==> config.mk <==
export PLATFORM = asap7
export DESIGN_NAME = fifo_buffer
export DESIGN_NICKNAME = d
export VERILOG_FILES = /design/src/rtl/fifo_buffer.sv
export SDC_FILE = /design/constraint.sdc
export NUM_CORES = 1
export LEC_CHECK = 0
export ABC_AREA = 1
export ABC_CLOCK_PERIOD_IN_PS = 752
export BUFFER_PORTS_ARGS = -buffer_cell BUFx2_ASAP7_75t_R
export CAP_MARGIN = 20
export CORE_ASPECT_RATIO = 1.25
export CORE_UTILIZATION = 30
export CORNER = TC
export DETAILED_ROUTE_END_ITERATION = 12
export SYNTH_ARGS = -nofsm -noshare
export SYNTH_HDL_FRONTEND = slang
export SYNTH_SLANG_ARGS = --single-unit
==> constraint.sdc <==
# times in ps, capacitances in fF
create_clock -name clk -period 752 [get_ports clk]
set_input_delay 37.6 -clock clk [delete_from_list [all_inputs] [get_ports clk]]
set_output_delay 37.6 -clock clk [all_outputs]
set_load 5 [all_outputs]
==> src/rtl/fifo_buffer.sv <==
// fifo_buffer: single-clock flit FIFO for NoC router input ports.
// FIFO_BUFFER_ERR_FLAGS_EN adds sticky overflow/underflow outputs.
module fifo_buffer #(
  parameter int DATA_WIDTH = 8,
  parameter int DEPTH      = 8,
  parameter int ADDR_WIDTH = 3
) (
  input  logic                  clk,
  input  logic                  rst,
  input  logic [DATA_WIDTH-1:0] Data_in,
  input  logic                  write,
  input  logic                  read,
  output logic [DATA_WIDTH-1:0] Data_out,
  output logic                  empty,
  output logic                  full
`ifdef FIFO_BUFFER_ERR_FLAGS_EN
  ,
  output logic                  overflow,
  output logic                  underflow
`endif
);

  localparam logic [ADDR_WIDTH:0]   FULL_CNT = DEPTH[ADDR_WIDTH:0];
  localparam logic [ADDR_WIDTH:0]   CNT_ONE  = 1;
  localparam logic [ADDR_WIDTH-1:0] PTR_ONE  = 1;

  logic [DATA_WIDTH-1:0] mem [DEPTH];
  logic [ADDR_WIDTH-1:0] wr_ptr;
  logic [ADDR_WIDTH-1:0] rd_ptr;
  logic [ADDR_WIDTH:0]   count;
  logic [ADDR_WIDTH:0]   cnt_nxt;
  logic                  wr_ok;
  logic                  rd_ok;

  assign empty = (count == '0);
  assign full  = (count == FULL_CNT);
  assign wr_ok = write & ~full;
  assign rd_ok = read & ~empty;

  always_comb begin
    cnt_nxt = count;
    unique case ({wr_ok, rd_ok})
      2'b10:   cnt_nxt = count + CNT_ONE;
      2'b01:   cnt_nxt = count - CNT_ONE;
      default: cnt_nxt = count;
    endcase
  end

  // Storage is not reset; stale entries are unreachable once pointers clear.
  always_ff @(posedge clk) begin
    if (wr_ok) mem[wr_ptr] <= Data_in;
  end

  always_ff @(posedge clk or negedge rst) begin
    if (!rst) begin
      wr_ptr   <= '0;
      rd_ptr   <= '0;
      count    <= '0;
      Data_out <= '0;
    end else begin
      count <= cnt_nxt;
      if (wr_ok) wr_ptr <= wr_ptr + PTR_ONE;
      if (rd_ok) begin
        Data_out <= mem[rd_ptr];
        rd_ptr   <= rd_ptr + PTR_ONE;
      end
    end
  end

`ifdef FIFO_BUFFER_ERR_FLAGS_EN
  always_ff @(posedge clk or negedge rst) begin
    if (!rst) begin
      overflow  <= 1'b0;
      underflow <= 1'b0;
    end else begin
      if (write && full)  overflow  <= 1'b1;
      if (read  && empty) underflow <= 1'b1;
    end
  end
`endif

endmodule

; After elaboration in Yosys (flattened, before gate mapping)
; Memory sizes are Yosys's and may differ from the RTL's. A register that Yosys moved wholly into a read port is not among the register bits.
; Index checks and enable logic that the tools add are counted.
[classes]
add_sub_neg = 4
n_eq_ne = 3
mux = 3
bitwise_logic = 4
reduce_logical = 3
[op_table]
columns = operator, n
row1 = 4-bit one-hot mux with 2 select lines, 1
row2 = 3-bit by 1-bit adder with 3-bit output (second input constant), 2
row3 = 4-bit by 1-bit adder with 4-bit output (second input constant), 1
row4 = 4-bit equality test (second input constant), 1
row5 = 4-bit logical NOT, 1
row6 = 4-bit by 1-bit subtractor with 4-bit output (second input constant), 1
row7 = 1-bit AND, 2
row8 = 2-bit by 1-bit equality test with 1-bit output (second input constant), 1
row9 = 2-bit equality test (second input constant), 1
row10 = 1-bit 2-to-1 mux, 2
row11 = 1-bit inverter, 2
row12 = 2-bit nonzero test, 1
row13 = 1-bit logical NOT, 1
[word_totals]
reg_bits = 10
ram_bits = 64
in_bits = 12
n_memories = 1
[mem_list]
columns = memory, depth, word_bits, read_ports, rd_clocked_by_memory_dff, wr, line_no
row1 = mem, 8, 8, 1, 1, 1, 27  ; logic [DATA_WIDTH-1:0] mem [DEPTH];

; Depth between registers and ports, before layout
; Gate-level depths: netlist (run 1).
[depth]
ltp_word = 5
depth_mapped = 11

; Worst setup path before layout (run 1)
; OpenSTA, ideal clock, no wires.
[synth_path]
path_type = register to register
start = register count[2]
end = register count[2]
setup_ps = 23.0
arrival_ps = 312.9
setup_slack_ps = 416.1
stages_incl_launch_ff = 12
path_buffers = 1
period_less_slack_ps = 335.9
path_cell_list = DFFASRHQNx1 > NAND2x1 > INVx1 > AOI21x1 > BUFx5 > NAND2x2 > INVx1 > FAx1 > XOR2x2 > AND3x1 > NOR2x1 > NAND2x1
[synth_between]
elab_chain_len = 5
word_cells_on_any_way = 12
cone_classes = 2 x add/sub / 3 x eq/ne / 1 x mux / 4 x bitwise / 2 x reduce/logical
[synth_rtl]
columns = item, line_no
row1 = start: declaration, 30  ; logic [ADDR_WIDTH:0] count;
row2 = start signal: assignment, 61  ; count <= cnt_nxt;
row3 = 4-bit equality test / 4-bit logical NOT (equally long branches), "36, 35"
row4 = "1-bit inverter, on equally long branches", "37, 38"
row5 = "1-bit AND, on equally long branches", "37, 38"
row6 = 2-bit by 1-bit equality test with 1-bit output / 2-bit equality test (equally long branches), 42  ; unique case ({wr_ok, rd_ok})
row7 = 4-bit one-hot mux with 2 select lines / 2-bit nonzero test (equally long branches), --
; Several ways; a longest one is shown, not always the timed one.
; A chain may end at the register's enable or synchronous reset.

; Worst setup path after layout (run 1)
[layout_path]
start = register rd_ptr[0]
end = register rd_ptr[2]
[layout_between]
elab_chain_len = 1
[layout_rtl]
columns = item, line_no
row1 = start: declaration, 29  ; logic [ADDR_WIDTH-1:0] rd_ptr;
row2 = start signal: assignment, 65  ; rd_ptr <= rd_ptr + PTR_ONE;
row3 = 3-bit by 1-bit adder with 3-bit output, 65
; No other way between the ends.

==> results.sh, run 1 <==
export IMPL_setup_viol=0
export IMPL_synthTopCellsByArea="DFFHQNx1, DFFASRHQNx1, OR3x1"
export IMPL_finalHoldViolations=0
export IMPL_dr_total_vias=4162
export IMPL_yosys_area_top_type="DFFHQNx1"
export IMPL_synth_top_area_share_pct=28.7
export IMPL_clk_insertion_delay_late_ps=66
export IMPL_yosys_area_share_adder_pct=0.314
export IMPL_layoutNonFillerInstCount=644
export IMPL_worst_path_max_delay_cell="DFFASRHQNx1"
export IMPL_grt_max_degree=35
export IMPL_power_density_nw_per_um2=11400
export IMPL_cts_reportedPaths_clkPinSlew_ps=26
export IMPL_viasPerCell=6.46
export IMPL_gr_total_overflow=0
export IMPL_clk_path_buf_depth=2
export IMPL_p_leak_nw=47.5
export IMPL_outcome="complete, no violations"
export IMPL_crit_path_end_kind="flop"
export IMPL_cts_tree="built"
export IMPL_clock_skew_ps=5.10
export IMPL_regArea_um2=25.5
export IMPL_coreArea_um2=213
export IMPL_fp_dieW_um=15.2
export IMPL_yosysUniqueCellTypes=26
export IMPL_netlist_instances=497
export IMPL_netlist_area_um2=65.1
export IMPL_synth_compound_area_share_pct=23.0
export IMPL_root_buffer="BUFx4"
export IMPL_p_comb_share_pct=51.3
export IMPL_switchingPower_w=0.000339
export IMPL_max_slew_margin_pct=40.0
export IMPL_critPathRequiredTime_ps=799
export IMPL_ys_seq_area_share_pct=39.2
export IMPL_cap_violations=0
export IMPL_period_share_pct=52.6
export IMPL_cp_common_cell="NOR2x1"
export IMPL_multiInputGateArea_um2=34.7
export IMPL_post_place_cells=626
export IMPL_rsz0062_at_grt="no"
export IMPL_post_cts_repair_setup_buffers=0
export IMPL_path_cells="NOR2x1 -> INVx2 -> NOR2x1 -> XOR2x2"
export IMPL_grt_pass1_vias=4039
export IMPL_nets=532
export IMPL_drive_gt1_share_pct=24.0
export IMPL_pwr_share_seq_pct=38.5
export IMPL_slowest_delay_ps=140
export IMPL_final_common_cell="OR3x1"
export IMPL_antenna_left=0
export IMPL_setup_slack_ps=357
export IMPL_grt_pass1_wl_um=2090
export IMPL_worstPathArrival_ps=442
export IMPL_dpl_hpwl_um=892
export IMPL_die_h_um=18.5
export IMPL_dp_slack_ps=356
export IMPL_fin_crit_ps=395
export IMPL_syn_to_final_growth_pct=7.33
export IMPL_synth_comb_area_leader="simple AND/OR/NAND/NOR gates"
export IMPL_tns_ps=0
export IMPL_fin_util_pct=32.9
export IMPL_clock_sinks=82
export IMPL_fmaxAchievable_ghz=2.53
export IMPL_ios=22
export IMPL_insertedDiodeCount=0
export IMPL_avgSynthCellArea_um2=0.131
export IMPL_drc=0
export IMPL_tightest_slew_ps=192
export IMPL_min_path_type="input pin to async pin"
export IMPL_ir_worst_vdd_v=0.00169
export IMPL_synth_xor_area_share_pct=1.73
export IMPL_io_buffers=21
export IMPL_cts_buffers=9
export IMPL_clkPwrFrac_pct=10.3
export IMPL_crit_type="flop to flop"
export IMPL_slew_violations=0
export IMPL_mostFrequentLayoutCells="OR3x1, DFFHQNx1, AO21x1, NAND2x1, INVx1"
export IMPL_fill_cells=1022
export IMPL_yosys_area_share_simple_pct=28.3
export IMPL_first_pass_iters=4
export IMPL_gp_congestion=0.552
export IMPL_start_util_pct=30.6
export IMPL_cts_htree_levels=3
export IMPL_internal_power_w=0.000459
export IMPL_yosys_warnings=1
export IMPL_drtIter0Drc=82
export IMPL_finalPower_w=0.000798
export IMPL_std_cell_rows=60
export IMPL_routedWlPerCell_um=2.02
export IMPL_critPathMaxFanout=23
export IMPL_dieArea_um2=280
export IMPL_grt_usage_pct=5.85
export IMPL_synth_seq_cells=82
export IMPL_cp_start_kind="flop"
export IMPL_switching_share_pct=42.5
export IMPL_drt_total_wl_um=1300
path summary, 6_finish.rpt:
check                              end  cells after the start  slack [ps]      start
hold reg to reg              mem[4][1]                      2          64  mem[4][1]
setup reg to reg             rd_ptr[2]                      4         357  rd_ptr[0]
setup / recovery             rd_ptr[2]                      4         357  rd_ptr[0]
hold / removal                count[3]                      3          10        rst
min in group clk             wr_ptr[0]                      3          20      write
max in group asynchronous  Data_out[6]                      3         715        rst
power groups by stage:
| stage | registers, W | logic (W) | clock network, W |
|---|---|---|---|
| final | 0.000307 | 0.000409 | 0.0000818 |
| after global routing | 0.000312 | 0.000431 | 0.0000863 |
| after CTS | 0.000307 | 0.000413 | 0.0000823 |
| after detailed placement | 0.000314 | 0.000411 | 0 |
| after global placement | 0.000313 | 0.000407 | 0 |
| after floorplan | 0.000297 | 0.000394 | 0 |
cell usage after synthesis:
library cell  number
BUFx4f             3
INVx1             40
OR3x1             66
NAND3x1            1
NOR2x1            22
BUFx3              3
NOR2x2             2
OR4x1              1
AO21x2            28
DFFASRHQNx1       18
AND3x1             3
DFFHQNx1          64
OA21x2             4
NAND2x2           33
AOI21x1           21
BUFx6f             7
AO21x1            58
FAx1               1
NAND2x1           49
AND2x2             9
TIEHIx1            1
BUFx2             15
BUFx5              1
INVx2              4
OAI21x1           36
XOR2x2             7
cell families after synthesis:
group / Yosys count
XOR/XNOR: 7
AO/OA/AOI/OAI: 147
other: 1
AND/OR/NAND/NOR: 186
flip-flops: 82
buffers and inverters: 73
adder cells (fa/ha/maj): 1
flip-flops by register name, summed over array words and instances (netlist names):
name and flops:
wr_ptr 3, mem 64, rd_ptr 3, count 4, Data_out 8
through the flow:
step,hold slack [ps],cell area [um2]
after global routing,11.2,69.8
after CTS,11.4,69.8
final,10.4,69.8
after floorplan,16.4,65.8
after detailed placement,53.7,68.0
after global placement,53.2,68.0
final cells by class:
cell class                 instances  share of cell area [%]
sequential                        82                    36.5
inverter                          44                    2.84
clock inverter                     4                   0.418
timing repair buffer              23                    2.40
multi-input combinational        341                    49.7
tie                               18                    1.13
tap                              120                    5.01
clock buffer                      12                    2.00
repair_timing:
item,CTS,global route
hold buffers,2,0
gates resized for setup,0,0
hold endpoints to repair,18,0
critical path, delay by kind of cell (launching register included):
| family | cells | cell delay, ps |
|---|---|---|
| buffers and inverters | 1 | 58 |
| flip-flops | 1 | 140 |
| XOR/XNOR | 1 | 41 |
| AND/OR/NAND/NOR | 2 | 129 |
routing by layer:
metal	routed length (um)	GRT usage, %	vias up
M3	672	12.2	131
M1	-	-	1663
M6	0	0	0
M2	535	13.5	2347
M7	0	0	-
M5	24	1.61	2
M4	71	1.12	19
Power figures use the tool's default switching activity.
==> run 2, diff against run 1 <==
--- a/config.mk
+++ b/config.mk
@@ -6,7 +6,7 @@
 export NUM_CORES = 1
 export LEC_CHECK = 0
 export ABC_AREA = 1
-export ABC_CLOCK_PERIOD_IN_PS = 752
+export ABC_CLOCK_PERIOD_IN_PS = 370
 export BUFFER_PORTS_ARGS = -buffer_cell BUFx2_ASAP7_75t_R
 export CAP_MARGIN = 20
 export CORE_ASPECT_RATIO = 1.25
==> constraint.sdc (replaced) <==
# times in ps, capacitances in fF
create_clock -name clk -period 370 [get_ports clk]
set_input_delay 18.5 -clock clk [delete_from_list [all_inputs] [get_ports clk]]
set_output_delay 18.5 -clock clk [all_outputs]
set_load 5 [all_outputs]
==> results.sh, run 2 (synthesized netlist as in run 1, its figures left out) <==
export IMPL_outcome="complete, no violations"
export IMPL_first_pass_iters=3
export IMPL_m4_length_um=77
export IMPL_grt_usage_pct=5.88
export IMPL_clk_insertion_delay_late_ps=65
export IMPL_critPathRequiredTime_ps=420
export IMPL_nets=548
export IMPL_dp_slack_ps=25.3
export IMPL_largest_register_ffs=64
export IMPL_grt_pass1_wl_um=2120
export IMPL_regMostFlops="mem"
export IMPL_start_util_pct=30.6
export IMPL_p_leak_nw=49.3
export IMPL_dpl_hpwl_um=923
export IMPL_cts_htree_levels=3
export IMPL_cts_reportedPaths_clkPinSlew_ps=26
export IMPL_mostFrequentLayoutCells="OR3x1, DFFHQNx1, AO21x1, NAND2x1, INVx1"
export IMPL_tns_ps=0
export IMPL_top_regs="mem: 64 flops, Data_out: 8 flops, count: 4 flops"
export IMPL_fill_cells=999
export IMPL_layoutNonFillerInstCount=659
export IMPL_cap_violations=0
export IMPL_grt_pass1_vias=4166
export IMPL_regArea_um2=25.5
export IMPL_io_buffers=21
export IMPL_critPathMaxFanout=6
export IMPL_cts_buffers=9
export IMPL_post_place_cells=639
export IMPL_insertedDiodeCount=0
export IMPL_tightest_slew_ps=168
export IMPL_fmaxAchievable_ghz=2.93
export IMPL_slew_violations=0
export IMPL_worstPathArrival_ps=391
export IMPL_root_buffer="BUFx4"
export IMPL_power_density_nw_per_um2=23100
export IMPL_post_cts_repair_setup_buffers=0
export IMPL_finalHoldViolations=0
export IMPL_clk_path_buf_depth=2
export IMPL_setup_viol=0
export IMPL_dr_total_vias=4240
export IMPL_cts_tree="built"
export IMPL_drt_total_wl_um=1310
export IMPL_clock_skew_ps=4.40
export IMPL_dieArea_um2=280
export IMPL_routed_wl_m3_um=694
export IMPL_coreArea_um2=213
export IMPL_viasPerCell=6.43
export IMPL_min_path_type="input pin to async pin"
export IMPL_finalPower_w=0.00165
export IMPL_grt_max_degree=35
export IMPL_cp_start_kind="flop"
export IMPL_ios=22
export IMPL_die_h_um=18.5
export IMPL_period_share_pct=92.1
export IMPL_multiInputGateArea_um2=34.7
export IMPL_syn_to_final_growth_pct=9.43
export IMPL_drc=0
export IMPL_rsz0062_at_grt="no"
export IMPL_antenna_left=0
export IMPL_crit_path_end_kind="flop"
export IMPL_fp_dieW_um=15.2
export IMPL_drtIter0Drc=91
export IMPL_drive_gt1_share_pct=26.2
export IMPL_crit_type="flop to flop"
export IMPL_clock_sinks=82
export IMPL_setup_slack_ps=29.3
export IMPL_max_slew_margin_pct=47.4
export IMPL_routedWlPerCell_um=1.98
export IMPL_std_cell_rows=60
export IMPL_ir_worst_vdd_v=0.00433
export IMPL_fin_util_pct=33.5
export IMPL_fin_crit_ps=341
export IMPL_gp_congestion=0.559
export IMPL_wl_m2_um=509
export IMPL_final_common_cell="OR3x1"
export IMPL_gr_total_overflow=0
[run 2: cell count changes in the layout (fill, tap and decap cells not counted)]
cell / change
BUFx3: +12
BUFx6f: +1
INVx5: +1
BUFx2: +2
INVx3: -1
[run 2: critical path, cell delays in order (launching register included)]
cell and delay [ps]:
DFFASRHQNx1 86, NAND2x1 34, OAI21x1 34, NAND2x2 39
INVx1 20, FAx1 27, XOR2x2 31, AND3x1 27
NOR2x1 12, NAND2x1 12
[run 2: where the power goes]
group | switching, W | total, W | internal [W]
Clock | 0.0000932 | 0.000165 | 0.0000714
Combinational | 0.000506 | 0.000878 | 0.000371
Sequential | 0.0000957 | 0.000603 | 0.000508
[run 2: cell type report]
type	instances	area share (%)
multi-input cells	341	48.8
well taps	120	4.91
clock buffers	11	1.86
repair buffers	39	4.34
tie cells	18	1.11
flip-flops and latches	82	35.8
clock inverters	4	0.450
inverters	44	2.78
[run 2: per-stage QoR]
step / instance area [um2] / hold slack (ps)
finish: 71.2 / 5.48
global route: 71.2 / 5.55
CTS: 71.2 / 4.69
detailed placement: 69.2 / 33.4
global placement: 69.2 / 32.6
floorplan: 65.8 / -2.66
[run 2: final timing paths]
path	startpoint	to	slack [ps]	cells past startpoint
max	count[2]	count[2]	29	9
min	rst	count[3]	5	4
max reg2reg	count[2]	count[2]	29	9
min reg2reg	mem[4][5]	mem[4][5]	63	2
max in group asynchronous	rst	wr_ptr[2]	336	4
min in group clk	Data_in[7]	mem[6][7]	7	4
[run 2: what timing repair did]
action / 4_1_cts / 5_1_grt
gates resized for setup: 0 / 0
hold buffers: 5 / 0
endpoints found under the hold margin: 21 / 0
endpoints found under the setup margin: 0 / 0
[run 2: routing by layer]
metal	vias to the layer above	global-route usage (%)	part of all wire [%]
M1	1694	-	-
M2	2360	12.9	39
M3	167	12.9	53
M4	19	1.04	5.9
M5	0	1.56	1.8
M6	0	0	0
M7	-	0	0
==> run 3, diff against run 2 <==
--- a/config.mk
+++ b/config.mk
@@ -5,12 +5,11 @@
 export SDC_FILE = /design/constraint.sdc
 export NUM_CORES = 1
 export LEC_CHECK = 0
-export ABC_AREA = 1
 export ABC_CLOCK_PERIOD_IN_PS = 370
 export BUFFER_PORTS_ARGS = -buffer_cell BUFx2_ASAP7_75t_R
 export CAP_MARGIN = 20
 export CORE_ASPECT_RATIO = 1.25
-export CORE_UTILIZATION = 30
+export CORE_UTILIZATION = 45
 export CORNER = TC
 export DETAILED_ROUTE_END_ITERATION = 12
 export SYNTH_ARGS = -nofsm -noshare
==> results.sh, run 3 <==
export IMPL_outcome="complete, no violations"
export IMPL_drtIter0Drc=120
export IMPL_die_h_um=14.6
export IMPL_drc=0
export IMPL_yosysUniqueCellTypes=27
export IMPL_yosysMostFrequentCell="DFFHQNx1"
export IMPL_fill_cells=682
export IMPL_worstReg2RegEnd="count[2]"
export IMPL_coreArea_um2=125
export IMPL_yosys_area_top_type="DFFHQNx1"
export IMPL_worstHoldEndpoint="mem[4][2]"
export IMPL_ys_seq_area_share_pct=44.5
export IMPL_largest_register_ffs=64
export IMPL_synth_seq_cells=82
export IMPL_ios=22
export IMPL_min_path_type="input pin to flop"
export IMPL_crit_type="flop to flop"
export IMPL_rsz0062_at_grt="no"
export IMPL_cts_buffers=9
export IMPL_crit_buf_inv=0
export IMPL_antenna_left=0
export IMPL_top_usage_layer="M2"
export IMPL_grt_pass1_wl_um=1600
export IMPL_synth_commonest_cells="DFFHQNx1, NAND2x1, INVx1, NOR2x1, OA21x2"
export IMPL_timing_rr_start="count[2]"
export IMPL_hp_start="Data_in[2]"
export IMPL_holdPathStages=3
export IMPL_finalHoldViolations=0
export IMPL_root_buffer="BUFx4"
export IMPL_dr_total_vias=3571
export IMPL_cap_violations=0
export IMPL_clock_sinks=82
export IMPL_first_pass_iters=3
export IMPL_tns_ps=0
export IMPL_io_buffers=21
export IMPL_tightest_slew_ps=154
export IMPL_gp_congestion=0.511
export IMPL_netlist_instances=418
export IMPL_cp_common_cell="AND2x2"
export IMPL_crit_path_end_kind="flop"
export IMPL_dp_slack_ps=28.6
export IMPL_nets=479
export IMPL_syn_to_final_growth_pct=9.01
export IMPL_cts_htree_levels=3
export IMPL_clock_skew_ps=4.29
export IMPL_worst_path_max_delay_cell="DFFASRHQNx1"
export IMPL_yosys_warnings=1
export IMPL_slew_violations=0
export IMPL_mostFrequentLayoutCells="DFFHQNx1, NAND2x1, INVx1, NOR2x1"
export IMPL_clk_insertion_delay_late_ps=64
export IMPL_fp_dieW_um=12.1
export IMPL_drt_total_wl_um=1010
export IMPL_use_m4_pct=1.52
export IMPL_setup_slack_ps=24.6
export IMPL_start_util_pct=45.9
export IMPL_crit_family="simple AND/OR/NAND/NOR gates"
export IMPL_use_m3_pct=14.6
export IMPL_cp_start_kind="flop"
export IMPL_grt_usage_pct=7.26
export IMPL_synth_top_area_share_pct=32.6
export IMPL_fin_util_pct=50.0
export IMPL_setup_viol=0
export IMPL_fin_crit_ps=345
export IMPL_synthFlopType="DFFHQNx1"
export IMPL_synthTopCellsByArea="DFFHQNx1, DFFASRHQNx1, NAND2x1"
export IMPL_cts_tree="built"
export IMPL_gr_total_overflow=0
export IMPL_critPathMaxFanout=5
export IMPL_std_cell_rows=46
export IMPL_ff2ff_path_depth=9
export IMPL_viasPerCell=6.34
export IMPL_path_depth=9
export IMPL_dpl_hpwl_um=666
export IMPL_avgSynthCellArea_um2=0.137
export IMPL_power_density_nw_per_um2=22200
export IMPL_async_flop_share_pct=22.0
export IMPL_grt_max_degree=67
export IMPL_clk_path_buf_depth=2
export IMPL_ir_worst_vdd_v=0.00810
export IMPL_worstPathArrival_ps=395
export IMPL_netlist_area_um2=57.3
export IMPL_p_leak_nw=46.6
export IMPL_drive_gt1_share_pct=33.8
export IMPL_final_common_cell="DFFHQNx1"
export IMPL_post_cts_repair_setup_buffers=0
export IMPL_grt_pass1_vias=3270
export IMPL_r2r_slack_ps=25
export IMPL_fmaxAchievable_ghz=2.89
export IMPL_cts_reportedPaths_clkPinSlew_ps=25
export IMPL_path_cells="AND3x1 -> AND2x2 -> NOR2x2 -> AND2x2 -> FAx1 -> NOR2x1 -> AO221x2 -> OA21x2 -> XNOR2x2"
export IMPL_m2_usage_pct=16.5
export IMPL_dieArea_um2=177
export IMPL_slowest_delay_ps=84
export IMPL_routedWlPerCell_um=1.79
export IMPL_top_regs="mem: 64 flops, Data_out: 8 flops, count: 4 flops"
export IMPL_regMostFlops="mem"
export IMPL_insertedDiodeCount=0
export IMPL_period_share_pct=93.4
export IMPL_max_slew_margin_pct=51.8
export IMPL_critPathRequiredTime_ps=420
## run 3: cell types whose count changed after synthesis, moves of 10 or more
cell	delta
AOI21x1	-21
OAI21x1	-34
OA21x2	+31
NAND2x1	+10
AO21x1	-26
NOR2x1	+23
OR3x1	-64
NAND2x2	-33
AO21x2	-18
OA211x2	+34
## run 3: timing repair
item / in CTS / in global routing
endpoints found under the hold margin: 82 / 5
resized for setup: 0 / 0
hold buffers: 11 / 2
## run 3: area by class of cell
type / instances / area, um2 / share of cell area, %
tap: 92 / 2.68 / 4.30
multi-input combinational: 260 / 25.9 / 41.5
timing repair buffer: 46 / 3.65 / 5.84
sequential: 82 / 25.5 / 40.8
clock buffer: 13 / 1.55 / 2.48
clock inverter: 3 / 0.248 / 0.397
tie: 18 / 0.787 / 1.26
inverter: 49 / 2.14 / 3.43
## run 3: worst max-delay path by stage
stage                     startpoint        to  slack, ps
after floorplan             count[1]  count[2]         10
after global placement      count[2]  count[2]         34
after detailed placement    count[2]  count[2]         29
after CTS                   count[2]  count[2]         26
after global routing        count[2]  count[2]         11
final                       count[2]  count[2]         25
## run 3: logic make-up after synthesis
kind of cell	synth area share, %
xor gates and xnor gates	2.24
AOI/OAI and AO/OA	20.8
adders and majority gates	0.356
other	0.0764
buffers and inverters	10.3
DFF	44.5
and+or+nand+nor	21.7
## run 3: routing by layer
layer	routed length (um)	vias to the layer above
M7	0	-
M6	0	0
M5	20	0
M4	58	20
M3	496	107
M2	429	1989
M1	-	1455
## run 3: tightest hold or removal path: stages
cell and delay (ps):
BUFx2 15, BUFx2 25, AO21x1 24
## run 3: power breakdown
part	total (W)	internal (W)	switching, W
Combinational	0.000616	0.000328	0.000287
Clock	0.000170	0.0000793	0.0000909
Sequential	0.000600	0.000496	0.000103
Total	0.00139	0.000904	0.000481
## run 3: through the flow
step	area [um2]	std cells	total power [W]	hold slack [ps]
after floorplan	58.1	435	0.00118	-2.66
after global placement	59.7	534	0.00122	31.3
after detailed placement	59.7	534	0.00123	31.7
after CTS	62.3	561	0.00139	0.695
after global routing	62.4	563	0.00144	0.423
final	62.4	563	0.00139	2.70
